## src/rtl/ball_motion_fsm.sv

```systemverilog
// Ball owner for the pong datapath: serve countdown, per-frame motion and bounce handling.
// Define BALL_SPEEDUP_EN to make each paddle hit raise the speed up to MAX_SPEED.
module ball_motion_fsm #(
    parameter int unsigned SCREEN_X     = 640,
    parameter int unsigned SCREEN_Y     = 480,
    parameter int unsigned BALL_SIZE    = 8,
    parameter int unsigned BALL_SPEED   = 2,
    parameter int unsigned SERVE_FRAMES = 60,
    parameter int unsigned MAX_SPEED    = 6
) (
    input  logic       clock,
    input  logic       reset_n,
    input  logic       frame_tick,
    input  logic [1:0] bounce,
    output logic [9:0] ball_pos_x,
    output logic [9:0] ball_pos_y,
    output logic [7:0] ball_size_x,
    output logic [7:0] ball_size_y,
    output logic       ball_dir_x,
    output logic       ball_dir_y,
    output logic       serving,
    output logic [3:0] speed
);

    typedef enum logic [0:0] {StServe, StMove} state_t;

    localparam logic [10:0] X_MAX     = 11'(SCREEN_X - BALL_SIZE);
    localparam logic [10:0] Y_MAX     = 11'(SCREEN_Y - BALL_SIZE);
    localparam logic [9:0]  X_CENTRE  = 10'((SCREEN_X - BALL_SIZE) / 2);
    localparam logic [9:0]  Y_CENTRE  = 10'((SCREEN_Y - BALL_SIZE) / 2);
    localparam logic [3:0]  SPD_INIT  = 4'(BALL_SPEED);
    localparam logic [15:0] CNT_INIT  = 16'(SERVE_FRAMES);
`ifdef BALL_SPEEDUP_EN
    localparam logic [3:0]  SPEED_CAP = 4'(MAX_SPEED);
`else
    // Cap never above the serve speed, so speed cannot grow.
    localparam logic [3:0]  SPEED_CAP = 4'((MAX_SPEED < BALL_SPEED) ? MAX_SPEED : BALL_SPEED);
`endif

    state_t      state_q;
    logic [9:0]  pos_x_q, pos_y_q;
    logic        dir_x_q, dir_y_q;
    logic [3:0]  speed_q;
    logic [15:0] serve_cnt_q;
    logic [1:0]  prev_bounce_q;
    logic        serving_q;

    logic        evt, paddle, wall, score;
    logic        dir_x_nxt, dir_y_nxt;
    logic [3:0]  speed_nxt;

    // One saturating step along an axis; 11-bit math so neither edge can wrap.
    function automatic logic [9:0] step_axis(input logic [9:0] pos, input logic dir,
                                             input logic [3:0] spd, input logic [10:0] lim);
        logic [10:0] wide_pos;
        logic [10:0] wide_spd;
        logic [10:0] res;
        wide_pos = {1'b0, pos};
        wide_spd = {7'b0, spd};
        if (dir) begin
            res = wide_pos + wide_spd;
            if (res > lim) res = lim;
        end else if (wide_pos < wide_spd) begin
            res = 11'd0;
        end else begin
            res = wide_pos - wide_spd;
        end
        return res[9:0];
    endfunction

    // Edge-style event detect: a held code acts once, a direct code change acts again.
    always_comb begin
        evt       = (bounce != 2'b00) && (bounce != prev_bounce_q) && (state_q == StMove);
        paddle    = evt && (bounce == 2'b01);
        wall      = evt && (bounce == 2'b10);
        score     = evt && (bounce == 2'b11);
        dir_x_nxt = dir_x_q ^ paddle;
        dir_y_nxt = dir_y_q ^ wall;
        speed_nxt = (paddle && (speed_q < SPEED_CAP)) ? speed_q + 4'd1 : speed_q;
    end

    always_ff @(posedge clock or negedge reset_n) begin
        if (!reset_n) begin
            state_q       <= StServe;
            pos_x_q       <= X_CENTRE;
            pos_y_q       <= Y_CENTRE;
            dir_x_q       <= 1'b1;
            dir_y_q       <= 1'b1;
            speed_q       <= SPD_INIT;
            serve_cnt_q   <= CNT_INIT;
            prev_bounce_q <= 2'b00;
            serving_q     <= 1'b1;
        end else begin
            prev_bounce_q <= bounce;
            unique case (state_q)
                StServe: begin
                    if (frame_tick) begin
                        if ((CNT_INIT == 16'd0) || (serve_cnt_q == 16'd1)) begin
                            state_q   <= StMove;
                            serving_q <= 1'b0;
                        end
                        if (serve_cnt_q != 16'd0) serve_cnt_q <= serve_cnt_q - 16'd1;
                    end
                end
                StMove: begin
                    if (score) begin
                        // Re-serve toward the player who just scored.
                        state_q     <= StServe;
                        serving_q   <= 1'b1;
                        pos_x_q     <= X_CENTRE;
                        pos_y_q     <= Y_CENTRE;
                        dir_x_q     <= ~dir_x_q;
                        speed_q     <= SPD_INIT;
                        serve_cnt_q <= CNT_INIT;
                    end else begin
                        dir_x_q <= dir_x_nxt;
                        dir_y_q <= dir_y_nxt;
                        speed_q <= speed_nxt;
                        if (frame_tick) begin
                            pos_x_q <= step_axis(pos_x_q, dir_x_nxt, speed_q, X_MAX);
                            pos_y_q <= step_axis(pos_y_q, dir_y_nxt, speed_q, Y_MAX);
                        end
                    end
                end
                default: state_q <= StServe;
            endcase
        end
    end

    assign ball_pos_x  = pos_x_q;
    assign ball_pos_y  = pos_y_q;
    assign ball_size_x = 8'(BALL_SIZE);
    assign ball_size_y = 8'(BALL_SIZE);
    assign ball_dir_x  = dir_x_q;
    assign ball_dir_y  = dir_y_q;
    assign serving     = serving_q;
    assign speed       = speed_q;

endmodule

```

## config.mk

```make
export PLATFORM = ihp-sg13g2
export DESIGN_NAME = ball_motion_fsm
export DESIGN_NICKNAME = d
export VERILOG_FILES = /design/src/rtl/ball_motion_fsm.sv
export SDC_FILE = /design/constraint.sdc
export NUM_CORES = 1
export LEC_CHECK = 0
export BUFFER_PORTS_ARGS = -buffer_cell sg13g2_buf_2
export CELL_PAD_IN_SITES_DETAIL_PLACEMENT = 2
export CELL_PAD_IN_SITES_GLOBAL_PLACEMENT = 2
export CORE_ASPECT_RATIO = 0.9
export CORE_MARGIN = 22
export CORE_UTILIZATION = 34
export CTS_CLUSTER_SIZE = 8
export DETAILED_ROUTE_END_ITERATION = 12
export PLACE_DENSITY = 0.81
export SKIP_CTS_REPAIR_TIMING = 1
export SLEW_MARGIN = 5
export SYNTH_ARGS = -nofsm -noshare
export SYNTH_HDL_FRONTEND = slang
export SYNTH_SLANG_ARGS = --single-unit
```

## constraint.sdc

```tcl
create_clock -name clock -period 1.4 [get_ports clock]
set_input_delay 0.28 -clock clock [delete_from_list [all_inputs] [get_ports clock]]
set_output_delay 0.28 -clock clock [all_outputs]
set_load 0.02 [all_outputs]
```

==> results.md, run 1 <==
Global route:
- Across every metal layer, demand over resource in global routing totals 7.31%.
- The number of antenna violations at the first check in global routing is 0.
- The first-pass GRT wire length is 28.2 mm.
- The total overflow left after global routing is 0.
- The number of global-route vias before repair came to 4,078.
- The largest net degree at the start of global routing is 9.

Floorplanning:
- The die is 190 um wide.
- After floorplanning, the core was sized to cover 18,600 um2.
- The full die area is 33,200 um2.
- After floorplanning, the core was divided into 34 placement rows.
- During tapcell insertion the tool placed 0 well taps.
- From bottom edge to top edge, the die measures 175 um.
- The I/O pin count is 48.
- The initial core utilization is 34.8%.

Clock network:
- The CTS buffer count is 9.
- The CTS tree is built.
- The register clock-pin slew on the reported worst setup and hold paths is 0.03 ns.
- At the later pin of the worst-skew pair, clock insertion delay measures 0.18 ns.
- The worst-case clock buffer depth is 2.
- The root buffer cell chosen for the clock tree is buf_8.
- CTS built an H-tree with a depth of 3.
- The CTS sink count is 46.

Critical path:
- Traced cell by cell, the critical path runs through buf_2 > and3_2 > a221oi_1 > buf_1 > nor3_2 > a22oi_1 > nand4_1 > buf_2 > a21o_1 > a221oi_1 > a21o_1.
- In this run the worst path has a maximum fanout of 8.
- Together, buffers and inverters on the worst path number 3.
- The worst setup path is captured at a flop.
- The type of origin of the critical path is a flop.
- For the worst setup path, the data arrival time is 1.74 ns.
- The start-to-end type of the worst setup path is flop to flop.
- The kind of cell adding the most delay to the critical path is compound AO/OA/AOI/OAI gates.
- For this design, the slowest cell found on the critical path is dfrbpq_2.
- The data required time at the worst endpoint is 1.46 ns.
- The largest single stage delay on the critical path is 0.22 ns.

Final layout:
- In the final layout, the share of cells above drive strength 1 is 17.0%.
- After the last flow step, the layout net total stands at 652.
- The final cell count without fillers is 652.
- Fill cells in the final layout number 1,311.
- 0 antenna diodes ended up in the layout.
- The area of all placed cells without fillers is 8040 um2.
- The layout overhead on the synthesized area is 24.1%.

Outcome:
- The run finished, with violations left.
- The checks that failed: setup timing.

Timing:
- The max-slew violation count is 0.
- The number of max-fanout violations in the final report is 0.
- The worst clock skew on the final layout is 0.00650 ns.
- The routed design could run at a clock period as short as 1.68 ns.
- The setup total negative slack is -3.66 ns.
- In the post-route analysis, the smallest setup slack over all paths is -0.282 ns.
- The slew at the pin closest to its max-slew limit is 0.283 ns.
- The fmax is 0.595 GHz.
- Setup repair after global routing could not meet its margin everywhere.
- Setup violations remaining at the end of the flow were counted as 19.
- The number of hold violations in the final report is 0.
- After layout, the worst path uses 120% of the clock period.
- Measured against its own limit, the worst slew margin works out to 88.7%.

Drt:
- The remaining antenna violation count is 0.
- Wires add up to 19.2 mm.
- After detailed routing, the number of vias per cell comes to 6.13.
- After detailed routing, the average wire length per cell comes to 29.5 um.
- The final route contains 3,999 vias.
- For this block, the initial DRC count from the detailed router was 212.
- After detailed routing, the number of remaining DRC violations is 0.
- The first detailed-routing pass took 4 iterations.

Place:
- At the placement stage, the worst setup path has a slack of -0.239 ns.
- The total placed cells including tap cells is 604.
- The area of placed instances is 7400 um2.
- The HPWL after detailed placement is 14.3 mm.
- The count of buffers added on input and output ports is 31.
- The congestion estimate from routability-driven global placement came to 0.506.

Power:
- The power density of the placed cells is 846 nW/um2.
- Summed over all cells, the static leakage comes to 682 nW.
- The overall power after layout is 6.80 mW.
- The maximum ir drop on the vdd rail is 17,300 uV.

Synthesis:
- The cell count after synthesis is 476.
- The commonest cells after synthesis are o21ai_1, dfrbpq_1, nand2_1, nor2_1, a21oi_1.
- The top cell type by total area after synthesis is dfrbpq_1.
- The most repeated cell in the gate-level netlist after synthesis is o21ai_1.
- The synthesized netlist occupies a cell area of 6480 um2.
- The count of cell types in the netlist is 38.
- Summed over its instances, the top area cell type makes up 34.8% of the synthesized netlist area.
- A synthesized cell averages 13.6 um2.
- The fraction of the yosys area taken by sequential cells is 34.8%.
- By area the synthesized netlist is led by dfrbpq_1, o21ai_1, a21oi_1.
- The warning count from the yosys run is 1.
- The most instantiated flip-flop cell in the synthesis netlist is dfrbpq_1.
- The synthesized design contains 46 register bits.

Flow run:
- The max-capacitance violation count is 0.

Hold path:
- The type of the tightest min-delay check is primary input to flop.
-- worst register-to-register path, stage delays in order, from the launching register on --
cell	delay [ns]
dfrbpq_2	0.22
buf_2	0.09
and3_2	0.10
a221oi_1	0.19
buf_1	0.15
nor3_2	0.05
a22oi_1	0.12
nand4_1	0.11
buf_2	0.12
a21o_1	0.14
a221oi_1	0.17
a21o_1	0.11
-- stage by stage --
step	hold WS, ns	utilization [%]
2_1_floorplan	0.252	-
3_3_place_gp	0.267	39.7
3_5_place_dp	0.269	39.7
4_1_cts	0.197	41.1
5_1_grt	0.193	43.2
6_report	0.212	43.2
-- power breakdown --
part | internal (mW) | total (mW) | switching [mW]
clock network | 0.518 | 0.900 | 0.381
registers | 2.35 | 2.61 | 0.259
logic | 1.32 | 3.30 | 1.97
-- final timing paths --
kind,startpoint,endpoint,slack (ns),cells after the start
hold / removal,bounce[1],prev_bounce_q[1]$_DFF_PN0_,0.21,1
max in group asynchronous,reset_n,ball_pos_x[8]$_DFFE_PN1P_,0.66,3
min in group asynchronous,reset_n,ball_pos_y[7]$_DFFE_PN1P_,0.38,1
setup / recovery,speed[0]$_DFFE_PN0P_,ball_pos_y[1]$_DFFE_PN0P_,-0.28,11
setup reg to reg,speed[0]$_DFFE_PN0P_,ball_pos_y[1]$_DFFE_PN0P_,-0.28,11
hold reg to reg,serve_cnt_q[15]$_DFFE_PN0P_,serve_cnt_q[15]$_DFFE_PN0P_,0.29,1
-- per-layer routing --
metal | vias up | global-route usage, % | routed length, um
Metal2 | 1940 | 19.3 | 11100
Metal1 | 2002 | - | -
Metal3 | 55 | 10.9 | 7850
Metal4 | 2 | 0.0270 | 227
Metal5 | - | 0 | 36
-- cells in the final DEF (no fill, tap or decap), types with 19 or more instances in the layout --
| cell type | n |
|---|---|
| a21o_1 | 21 |
| a21oi_1 | 24 |
| a221oi_1 | 19 |
| buf_1 | 138 |
| buf_2 | 52 |
| dfrbpq_1 | 39 |
| inv_1 | 30 |
| nand2_1 | 38 |
| nand3_1 | 20 |
| nor2_1 | 39 |
| o21ai_1 | 47 |
-- flip-flops by register name, indices dropped and copies added, names as in the netlist --
signal / cells
prev_bounce_q: 2
ball_pos_x: 10
ball_dir_x: 1
serve_cnt_q: 16
serving: 1
speed: 4
ball_dir_y: 1
state_q: 1
ball_pos_y: 10
-- cells by family (layout without fill, tap and decap cells) --
group / count (synthesis) / count (layout) / synth area share (%)
AND/OR/NAND/NOR: 194 / 194 / 26.7
AO/OA/AOI/OAI: 131 / 131 / 21.5
buffers and inverters: 79 / 241 / 11.3
flip-flops: 46 / 46 / 34.8
XOR/XNOR: 22 / 22 / 4.93
other: 2 / 16 / 0.224
multiplexers: 2 / 2 / 0.560
-- final cells by class --
class / count / area [um2] / area share [%]
tie cells: 16 / 116 / 1.44
clock buffers: 14 / 249 / 3.09
multi-input cells: 349 / 3620 / 45.0
clock inverters: 2 / 10.9 / 0.135
flip-flops and latches: 46 / 2270 / 28.2
repair buffers: 193 / 1600 / 19.9
inverters: 32 / 181 / 2.26
Power figures use the tool's default switching activity.
==> run 2, diff against run 1 <==
--- a/config.mk
+++ b/config.mk
@@ -6,14 +6,14 @@
 export NUM_CORES = 1
 export LEC_CHECK = 0
 export BUFFER_PORTS_ARGS = -buffer_cell sg13g2_buf_2
-export CELL_PAD_IN_SITES_DETAIL_PLACEMENT = 2
-export CELL_PAD_IN_SITES_GLOBAL_PLACEMENT = 2
+export CELL_PAD_IN_SITES_DETAIL_PLACEMENT = 1
+export CELL_PAD_IN_SITES_GLOBAL_PLACEMENT = 1
 export CORE_ASPECT_RATIO = 0.9
 export CORE_MARGIN = 22
-export CORE_UTILIZATION = 34
+export CORE_UTILIZATION = 42
 export CTS_CLUSTER_SIZE = 8
 export DETAILED_ROUTE_END_ITERATION = 12
-export PLACE_DENSITY = 0.81
+export PLACE_DENSITY_LB_ADDON = 0.2
 export SKIP_CTS_REPAIR_TIMING = 1
 export SLEW_MARGIN = 5
 export SYNTH_ARGS = -nofsm -noshare
==> run 2 against run 1 <==
  * Sequential share of layout area rose by 0.53 points
  * Critical path depth did not move
  * The flow still finishes with violations (setup timing)
  * Worst hold slack got worse by 0.057 ns
  * Combinational power fell by 5%
  * Largest power group unchanged
  * Flip-flop and latch count did not move
==> results.md, run 2 (same netlist as run 1, synthesis figures left out) <==
Place:
- The half-perimeter wire length after placement is 13.1 mm (-8.2%).
- The total placed cells including tap cells was 611 (+1.2%).
- The number of input and output port buffers inserted was 31 (unchanged).
- The routability congestion estimate is 0.524 (+3.7%).
- The area of placed instances is 7390 um2 (-0.12%).

Drt:
- The total wirelength of the detailed-routed design is 16.5 mm (-14%).
- The remaining antenna violation count is 0 (unchanged).
- The starting DRC count in detailed routing was 187 (-12%).
- The mean routed wirelength per cell is 25.1 um (-15%).
- The vias after detailed routing came to 3,913 (-2.2%).
- The final routed DRC violation total is 0 (unchanged).
- The routed via count divided by cell count came to 5.96 (-2.7%).
- The detailed-routing iteration count for the pre-antenna-repair pass was 4 (unchanged).

Timing:
- The number of max-fanout violations in the final report is 0 (unchanged).
- The final setup violation count is 19 (unchanged).
- The minimum clock period is 1.64 ns (-0.0408 ns).
- The smallest hold slack is 0.154 ns (-0.0573 ns).
- The number of hold violations in the final report is 0 (unchanged).
- Setup repair after global routing could not meet its margin everywhere.
- The max-slew violation count is 0 (unchanged).
- The setup total negative slack came to -3.46 ns (+0.205 ns).
- The fmax came to 0.609 GHz (+2.5%).
- The worst slew margin relative to its limit is 89.1% (+0.34 points).
- The worst clock skew on the final layout was 0.0105 ns (+0.00399 ns).
- The share of the clock period used by the worst path after layout is 117% (-2.9 points).
- The slew at the pin closest to its max-slew limit is 0.274 ns (-0.00860 ns).
- The worst-case setup margin in the final layout is -0.241 ns (+0.0408 ns).

Clock network:
- The cell at the root of the clock tree is buf_4.
- TritonCTS built the clock tree.
- The CTS sink count is 46 (unchanged).
- The worst-case clock buffer depth was 2 (unchanged).
- The register clock-pin slew on the reported worst setup and hold paths is 0.05 ns (+0.02 ns).
- The clock insertion delay at the later pin of the skew report came to 0.24 ns (+0.06 ns).
- The count of H-tree levels built during CTS was 3 (unchanged).
- The CTS buffer count is 9 (unchanged).

Global route:
- The overall track demand over capacity in global routing was 7.71% (+0.40 points).
- The number of antenna violations at the first check in global routing is 0 (unchanged).
- The fraction of Metal4 tracks used by global routing came to 0% (-0.027 points).
- Metal2 is the most crowded layer.
- The number of global-route vias before repair is 3,995 (-2.0%).
- The final global-route overflow total is 0 (unchanged).
- The first-pass GRT wire length is 25.6 mm (-9.2%).
- The Metal2 usage in global routing is 19.7% (+0.43 points).
- The fraction of Metal3 tracks used by global routing is 12.1% (+1.2 points).
- The largest net degree at the start of global routing came to 9 (unchanged).

Final layout:
- In the layout the commonest cells are buf_1, buf_2, o21ai_1.
- The area of all placed cells without fillers is 7910 um2 (-1.6%).
- The number of flip-flops under the largest register name is 16 (unchanged).
- The end-of-flow core utilization was 53.4% (+10 points).
- Relative to the synthesized area, the layout overhead comes to 22.1%.
- The total number of nets in the final design is 656 (+0.61%).
- The final cell count without fillers came to 656 (+0.61%).
- The layout cell share with drive strength beyond 1 is 15.4% (-1.6 points).
- Leaving out fill and tap cells, the most frequent cell in the layout is buf_1.
- The antenna diode count is 0 (unchanged).
- The register name with the most flops is serve_cnt_q.

Floorplanning:
- The number of tapcells was 0 (unchanged).
- The die width is 175 um (-7.7%).
- The initial core utilization came to 43.8% (+9.0 points).
- The height of the die is 162 um (-7.5%).
- The I/O pin count is 48 (unchanged).
- The core footprint was 14,800 um2 (-21%).
- The number of rows created at floorplan is 30 (-12%).
- The full die area came to 28,300 um2 (-15%).

Power:
- The power density of the placed cells came to 798 nW/um2 (-5.7%).
- The maximum ir drop on the vdd rail is 13,000 uV (-25%).
- The leakage power summed over all cells came to 386 nW (-43%).

Outcome:
- The final reports fail on setup timing.
- The flow ran to the end, but the final reports show violations.

Critical path:
- The data required time at the worst endpoint was 1.52 ns (+0.06 ns).
- The capturing element type of the critical path is a flop.
- The kind of cell adding the most delay to the critical path is compound AO/OA/AOI/OAI gates.
- The worst stage delay on the critical path came to 0.23 ns (about the same).
- The cell with the biggest individual delay on the critical path is dfrbpq_2.
- STA classifies the critical path startpoint as a flop.
- The data arrival time at the worst-slack endpoint is 1.76 ns (+0.02 ns).
- The setup path with the least slack is of type flop to flop.
- The largest driver fanout on the critical path is 7 (-1).
- The critical path goes through buf_1 > and3_1 > o21ai_1 > buf_1 > a221oi_1 > o21ai_1 > buf_1 > o21ai_1 > or2_1 > a221oi_1 > a21o_1.
- The sum of buffers and inverters on the critical path is 3 (unchanged).

Flow run:
- The max-capacitance violation count is 0 (unchanged).

Hold path:
- The tightest min-delay check is of the primary input to flop type.
-- run 2: routing by layer --
metal	wire length, um	vias up
Metal5	0	-
Metal2	8970	1833
Metal4	275	0
Metal1	-	2011
Metal3	7250	69
-- run 2: final cells by class --
cell class / count / area (um2)
clock buffers: 14 / 167
clock inverters: 2 / 10.9
fillers: 1158 / 6890
inverters: 32 / 187
multi-input cells: 349 / 3570
flip-flops and latches: 46 / 2270
tie cells: 16 / 116
repair buffers: 197 / 1580
-- run 2: power breakdown --
group          switching, mW  internal [mW]
registers              0.231           2.35
logic                   1.85           1.26
clock network          0.340          0.281
total                   2.42           3.89
-- run 2: metrics by stage --
step	power (mW)	setup slack, ns
global placement	5.38	-0.166
detailed placement	5.50	-0.232
global route	6.74	-0.344
finish	6.32	-0.241
floorplan	4.52	-0.0792
CTS	6.13	-0.251
-- run 2: path summary, 6_finish.rpt --
check | from | to | slack, ns | cells after the start
worst min register to register | serve_cnt_q[15]$_DFFE_PN0P_ | serve_cnt_q[15]$_DFFE_PN0P_ | 0.28 | 1
max in group asynchronous | reset_n | ball_pos_y[3]$_DFFE_PN1P_ | 0.71 | 3
worst max register to register | speed[0]$_DFFE_PN0P_ | ball_pos_x[0]$_DFFE_PN0P_ | -0.24 | 11
worst max-delay path | speed[0]$_DFFE_PN0P_ | ball_pos_x[0]$_DFFE_PN0P_ | -0.24 | 11
worst min-delay path | bounce[1] | prev_bounce_q[1]$_DFF_PN0_ | 0.15 | 1
min in group asynchronous | reset_n | serve_cnt_q[14]$_DFFE_PN0P_ | 0.31 | 1
-- run 2: worst register-to-register path: stages (launching register included) --
cell,delay [ns]
dfrbpq_2,0.23
buf_1,0.09
and3_1,0.13
o21ai_1,0.11
buf_1,0.10
a221oi_1,0.17
o21ai_1,0.15
buf_1,0.10
o21ai_1,0.12
or2_1,0.15
a221oi_1,0.06
a21o_1,0.13
==> run 3, diff against run 2 <==
--- a/config.mk
+++ b/config.mk
@@ -5,12 +5,13 @@
 export SDC_FILE = /design/constraint.sdc
 export NUM_CORES = 1
 export LEC_CHECK = 0
+export ABC_AREA = 1
 export BUFFER_PORTS_ARGS = -buffer_cell sg13g2_buf_2
 export CELL_PAD_IN_SITES_DETAIL_PLACEMENT = 1
 export CELL_PAD_IN_SITES_GLOBAL_PLACEMENT = 1
 export CORE_ASPECT_RATIO = 0.9
 export CORE_MARGIN = 22
-export CORE_UTILIZATION = 42
+export CORE_UTILIZATION = 40
 export CTS_CLUSTER_SIZE = 8
 export DETAILED_ROUTE_END_ITERATION = 12
 export PLACE_DENSITY_LB_ADDON = 0.2
==> run 3 against run 2 <==
  * The flow still finishes with violations (setup timing)
  * Register-to-register slack got worse by 0.21 ns
  * Synthesized area is 12% lower
  * Global-route usage down 0.23 points
  * Critical path type unchanged
  * Critical endpoint is now ball_pos_y[5]$_DFFE_PN1P_
  * Largest cell class unchanged
  * Largest power group unchanged
==> results.md, run 3 <==
Synthesis:
- The largest total area in the synthesized netlist belongs to dfrbpq_1.
- In the post-synthesis netlist, the biggest area contributors are dfrbpq_1, nand2_1, o21ai_1.
- The cell area after synthesis is 5670 um2 (-12%).
- The warning count from the yosys run came to 1 (unchanged).
- The synthesized flop and latch total came to 46 (unchanged).
- The most repeated cell in the gate-level netlist after synthesis is nand2_1.
- In the synthesized netlist the dominant register cell turns out to be dfrbpq_1.
- The count of cell types in the netlist is 29 (-24%).
- After synthesis, the most frequently instantiated cells are nand2_1, inv_1, dfrbpq_1, o21ai_1, nor2_1.
- The fraction of the yosys area taken by sequential cells is 39.7% (+5.0 points).
- The cell count after synthesis is 440 (-7.6%).
- The post-synthesis area per instance was 12.9 um2 (-5.3%).
- The top-area cell type share of the netlist area is 39.7% (+5.0 points).

Place:
- The area of placed instances is 7180 um2 (-2.9%).
- The routability congestion estimate is 0.500 (-4.7%).
- The number of input and output port buffers inserted is 31 (unchanged).
- The total placed cells including tap cells is 608 (-0.49%).
- The half-perimeter wire length after placement is 11.7 mm (-11%).

Clock network:
- The CTS sink count is 46 (unchanged).
- The clock insertion delay at the later pin of the skew report is 0.23 ns (about the same).
- The CTS buffer count is 9 (unchanged).
- The cell at the root of the clock tree is buf_4.
- The worst-case clock buffer depth was 2 (unchanged).
- The count of H-tree levels built during CTS is 3 (unchanged).
- The register clock-pin slew on the reported worst setup and hold paths was 0.05 ns (about the same).
- TritonCTS built the clock tree.

Final layout:
- The number of flip-flops under the largest register name came to 16 (unchanged).
- Leaving out fill and tap cells, the most frequent cell in the layout is buf_1.
- The area used by sequential logic in the layout is 2270 um2 (about the same).
- The end-of-flow core utilization was 57.6% (+4.2 points).
- The multi-input logic area is 3100 um2 (-13%).
- The total number of nets in the final design is 663 (+1.1%).
- The filler cell count was 1,054 (-9.0%).
- The layout overhead on the synthesized area is 39.6%.
- In the layout the commonest cells are buf_1, nand2_1, buf_2.
- The final cell count without fillers was 663 (+1.1%).
- The antenna diode count was 0 (unchanged).
- More flip-flops sit in one register than any other, and that register is serve_cnt_q.
- The layout cell share with drive strength beyond 1 came to 25.2% (+9.8 points).
- The area of all placed cells without fillers is 7910 um2 (about the same).

Drt:
- The remaining antenna violation count is 0 (unchanged).
- The detailed-routing iteration count for the pre-antenna-repair pass is 4 (unchanged).
- The final routed DRC violation total is 0 (unchanged).
- The total wirelength of the detailed-routed design is 16.5 mm (+0.28%).
- The starting DRC count in detailed routing is 222 (+19%).
- The mean routed wirelength per cell was 24.9 um (-0.78%).
- The routed via count divided by cell count is 5.54 (-7.2%).
- The vias after detailed routing came to 3,670 (-6.2%).

Power:
- The overall power after layout is 6.94 mW (+9.9%).
- The maximum ir drop on the vdd rail is 16,000 uV (+23%).
- The power density of the placed cells came to 877 nW/um2 (+9.9%).
- The reported net switching power is 2.67 mW (+10%).
- The switching share of total power is 38.4% (about the same).
- The fraction of power consumed by sequential logic is 38.3% (-2.5 points).
- The total internal power is 4.27 mW (+9.9%).
- The part of the total power dissipated in combinational logic is 52.7% (+3.3 points).
- The share of total power in the clock network came to 9.0% (-0.8 points).
- The leakage power summed over all cells is 327 nW (-15%).

Global route:
- The first-pass GRT wire length was 23.0 mm (-10%).
- The number of global-route vias before repair is 3,591 (-10%).
- The final global-route overflow total is 0 (unchanged).
- The number of antenna violations at the first check in global routing was 0 (unchanged).
- The largest net degree at the start of global routing is 9 (unchanged).
- The overall track demand over capacity in global routing is 7.48% (-0.23 points).

Critical path:
- The data required time at the worst endpoint is 1.52 ns (about the same).
- Tracing the worst setup path back leads to its startpoint at speed[1]$_DFFE_PN1P_.
- The data arrival time at the worst-slack endpoint was 1.97 ns (+0.21 ns).
- The critical register-to-register path startpoint is speed[1]$_DFFE_PN1P_.
- The start-to-end type of the worst setup path is flop to flop.
- The largest driver fanout on the critical path is 7 (unchanged).
- STA classifies the critical path startpoint as a flop.
- The capturing element type of the critical path is a flop.

Timing:
- The worst-case setup margin in the final layout is -0.451 ns (-0.210 ns).
- The number of hold violations in the final report is 0 (unchanged).
- The share of the clock period used by the worst path after layout is 132% (+15 points).
- The fmax came to 0.540 GHz (-11%).
- The worst clock skew on the final layout was 0.00754 ns (-0.00295 ns).
- The final setup violation count came to 36 (+17).
- Setup repair after global routing could not meet its margin everywhere.
- The minimum clock period is 1.85 ns (+0.210 ns).
- The number of max-fanout violations in the final report is 0 (unchanged).
- The max-slew violation count is 0 (unchanged).
- The worst slew margin relative to its limit was 90.1% (+1.0 points).
- The slew at the pin closest to its max-slew limit is 0.249 ns (-0.0251 ns).

Floorplanning:
- The full die area came to 26,600 um2 (-6.0%).
- The core footprint is 13,700 um2 (-7.2%).
- The number of tapcells is 0 (unchanged).
- The I/O pin count came to 48 (unchanged).
- The initial core utilization is 41.3% (-2.5 points).
- The die width is 170 um (-3.1%).
- The height of the die is 157 um (-3.0%).
- The number of rows created at floorplan is 29 (-3.3%).

Outcome:
- The final reports fail on setup timing.
- The flow ran to the end, but the final reports show violations.

Hold path:
- The worst hold path belongs to the class primary input to flop.
- The beginning of the worst hold path is bounce[1].

Flow run:
- The max-capacitance violation count is 0 (unchanged).
## run 3: final timing paths
check	endpoint	slack [ns]	cells past startpoint
min in group asynchronous	ball_pos_y[7]$_DFFE_PN1P_	0.26	1
max in group asynchronous	prev_bounce_q[0]$_DFF_PN0_	0.72	3
worst min-delay path	prev_bounce_q[1]$_DFF_PN0_	0.23	2
worst min register to register	serving$_DFFE_PN1P_	0.30	2
worst max-delay path	ball_pos_y[5]$_DFFE_PN1P_	-0.45	16
worst max register to register	ball_pos_y[5]$_DFFE_PN1P_	-0.45	16
## run 3: cell families (layout without fill, tap and decap cells)
kind of cell / after synthesis / after routing / synth area share [%]
other: 2 / 16 / 0.256
and+or+nand+nor: 211 / 211 / 31.1
DFF: 46 / 46 / 39.7
buffers and inverters: 79 / 288 / 9.31
xor gates and xnor gates: 29 / 29 / 7.42
AOI/OAI and AO/OA: 73 / 73 / 12.1
## run 3: cell type report
type	count	share of cell area [%]
inverter	56	4.13
multi-input combinational	313	39.2
clock buffer	14	2.11
timing repair buffer	216	24.3
tie	16	1.47
clock inverter	2	0.138
sequential	46	28.7
## run 3: critical path: stages, from the launching register on
cell	delay (ns)
dfrbpq_2	0.25
xnor2_1	0.16
buf_1	0.12
a21oi_2	0.07
o21ai_1	0.14
nand2b_1	0.10
nand2_2	0.05
nand3_1	0.17
buf_1	0.12
nand2b_1	0.05
nand2_1	0.06
nand3_1	0.07
nand2_2	0.11
nor2_2	0.10
nand2b_1	0.08
nand2_1	0.04
o21ai_1	0.04
## run 3: power by group through the flow
stage / Combinational [mW] / Clock [mW] / Sequential [mW]
after floorplan: 1.83 / 0 / 2.71
after global placement: 3.08 / 0 / 2.67
after detailed placement: 3.19 / 0 / 2.68
after CTS: 3.24 / 0.633 / 2.65
after global routing: 4.01 / 0.681 / 2.70
final: 3.66 / 0.626 / 2.66
## run 3: metrics by stage
stage | setup TNS (ns) | setup WS [ns] | hold slack, ns
final | -9.57 | -0.451 | 0.233
after global routing | -15.05 | -0.573 | 0.218
after CTS | -7.95 | -0.420 | 0.218
after detailed placement | -7.27 | -0.351 | 0.283
after global placement | -4.78 | -0.267 | 0.281
after floorplan | -2.81 | -0.182 | 0.257
## run 3: metal layers
metal,share of wire (%),wire [um],vias up,track usage (%)
Metal5,0.11,18,-,0
Metal3,39,6480,107,11.2
Metal2,57,9470,1699,19.8
Metal4,3.4,566,6,0.0348
Metal1,-,-,1858,-
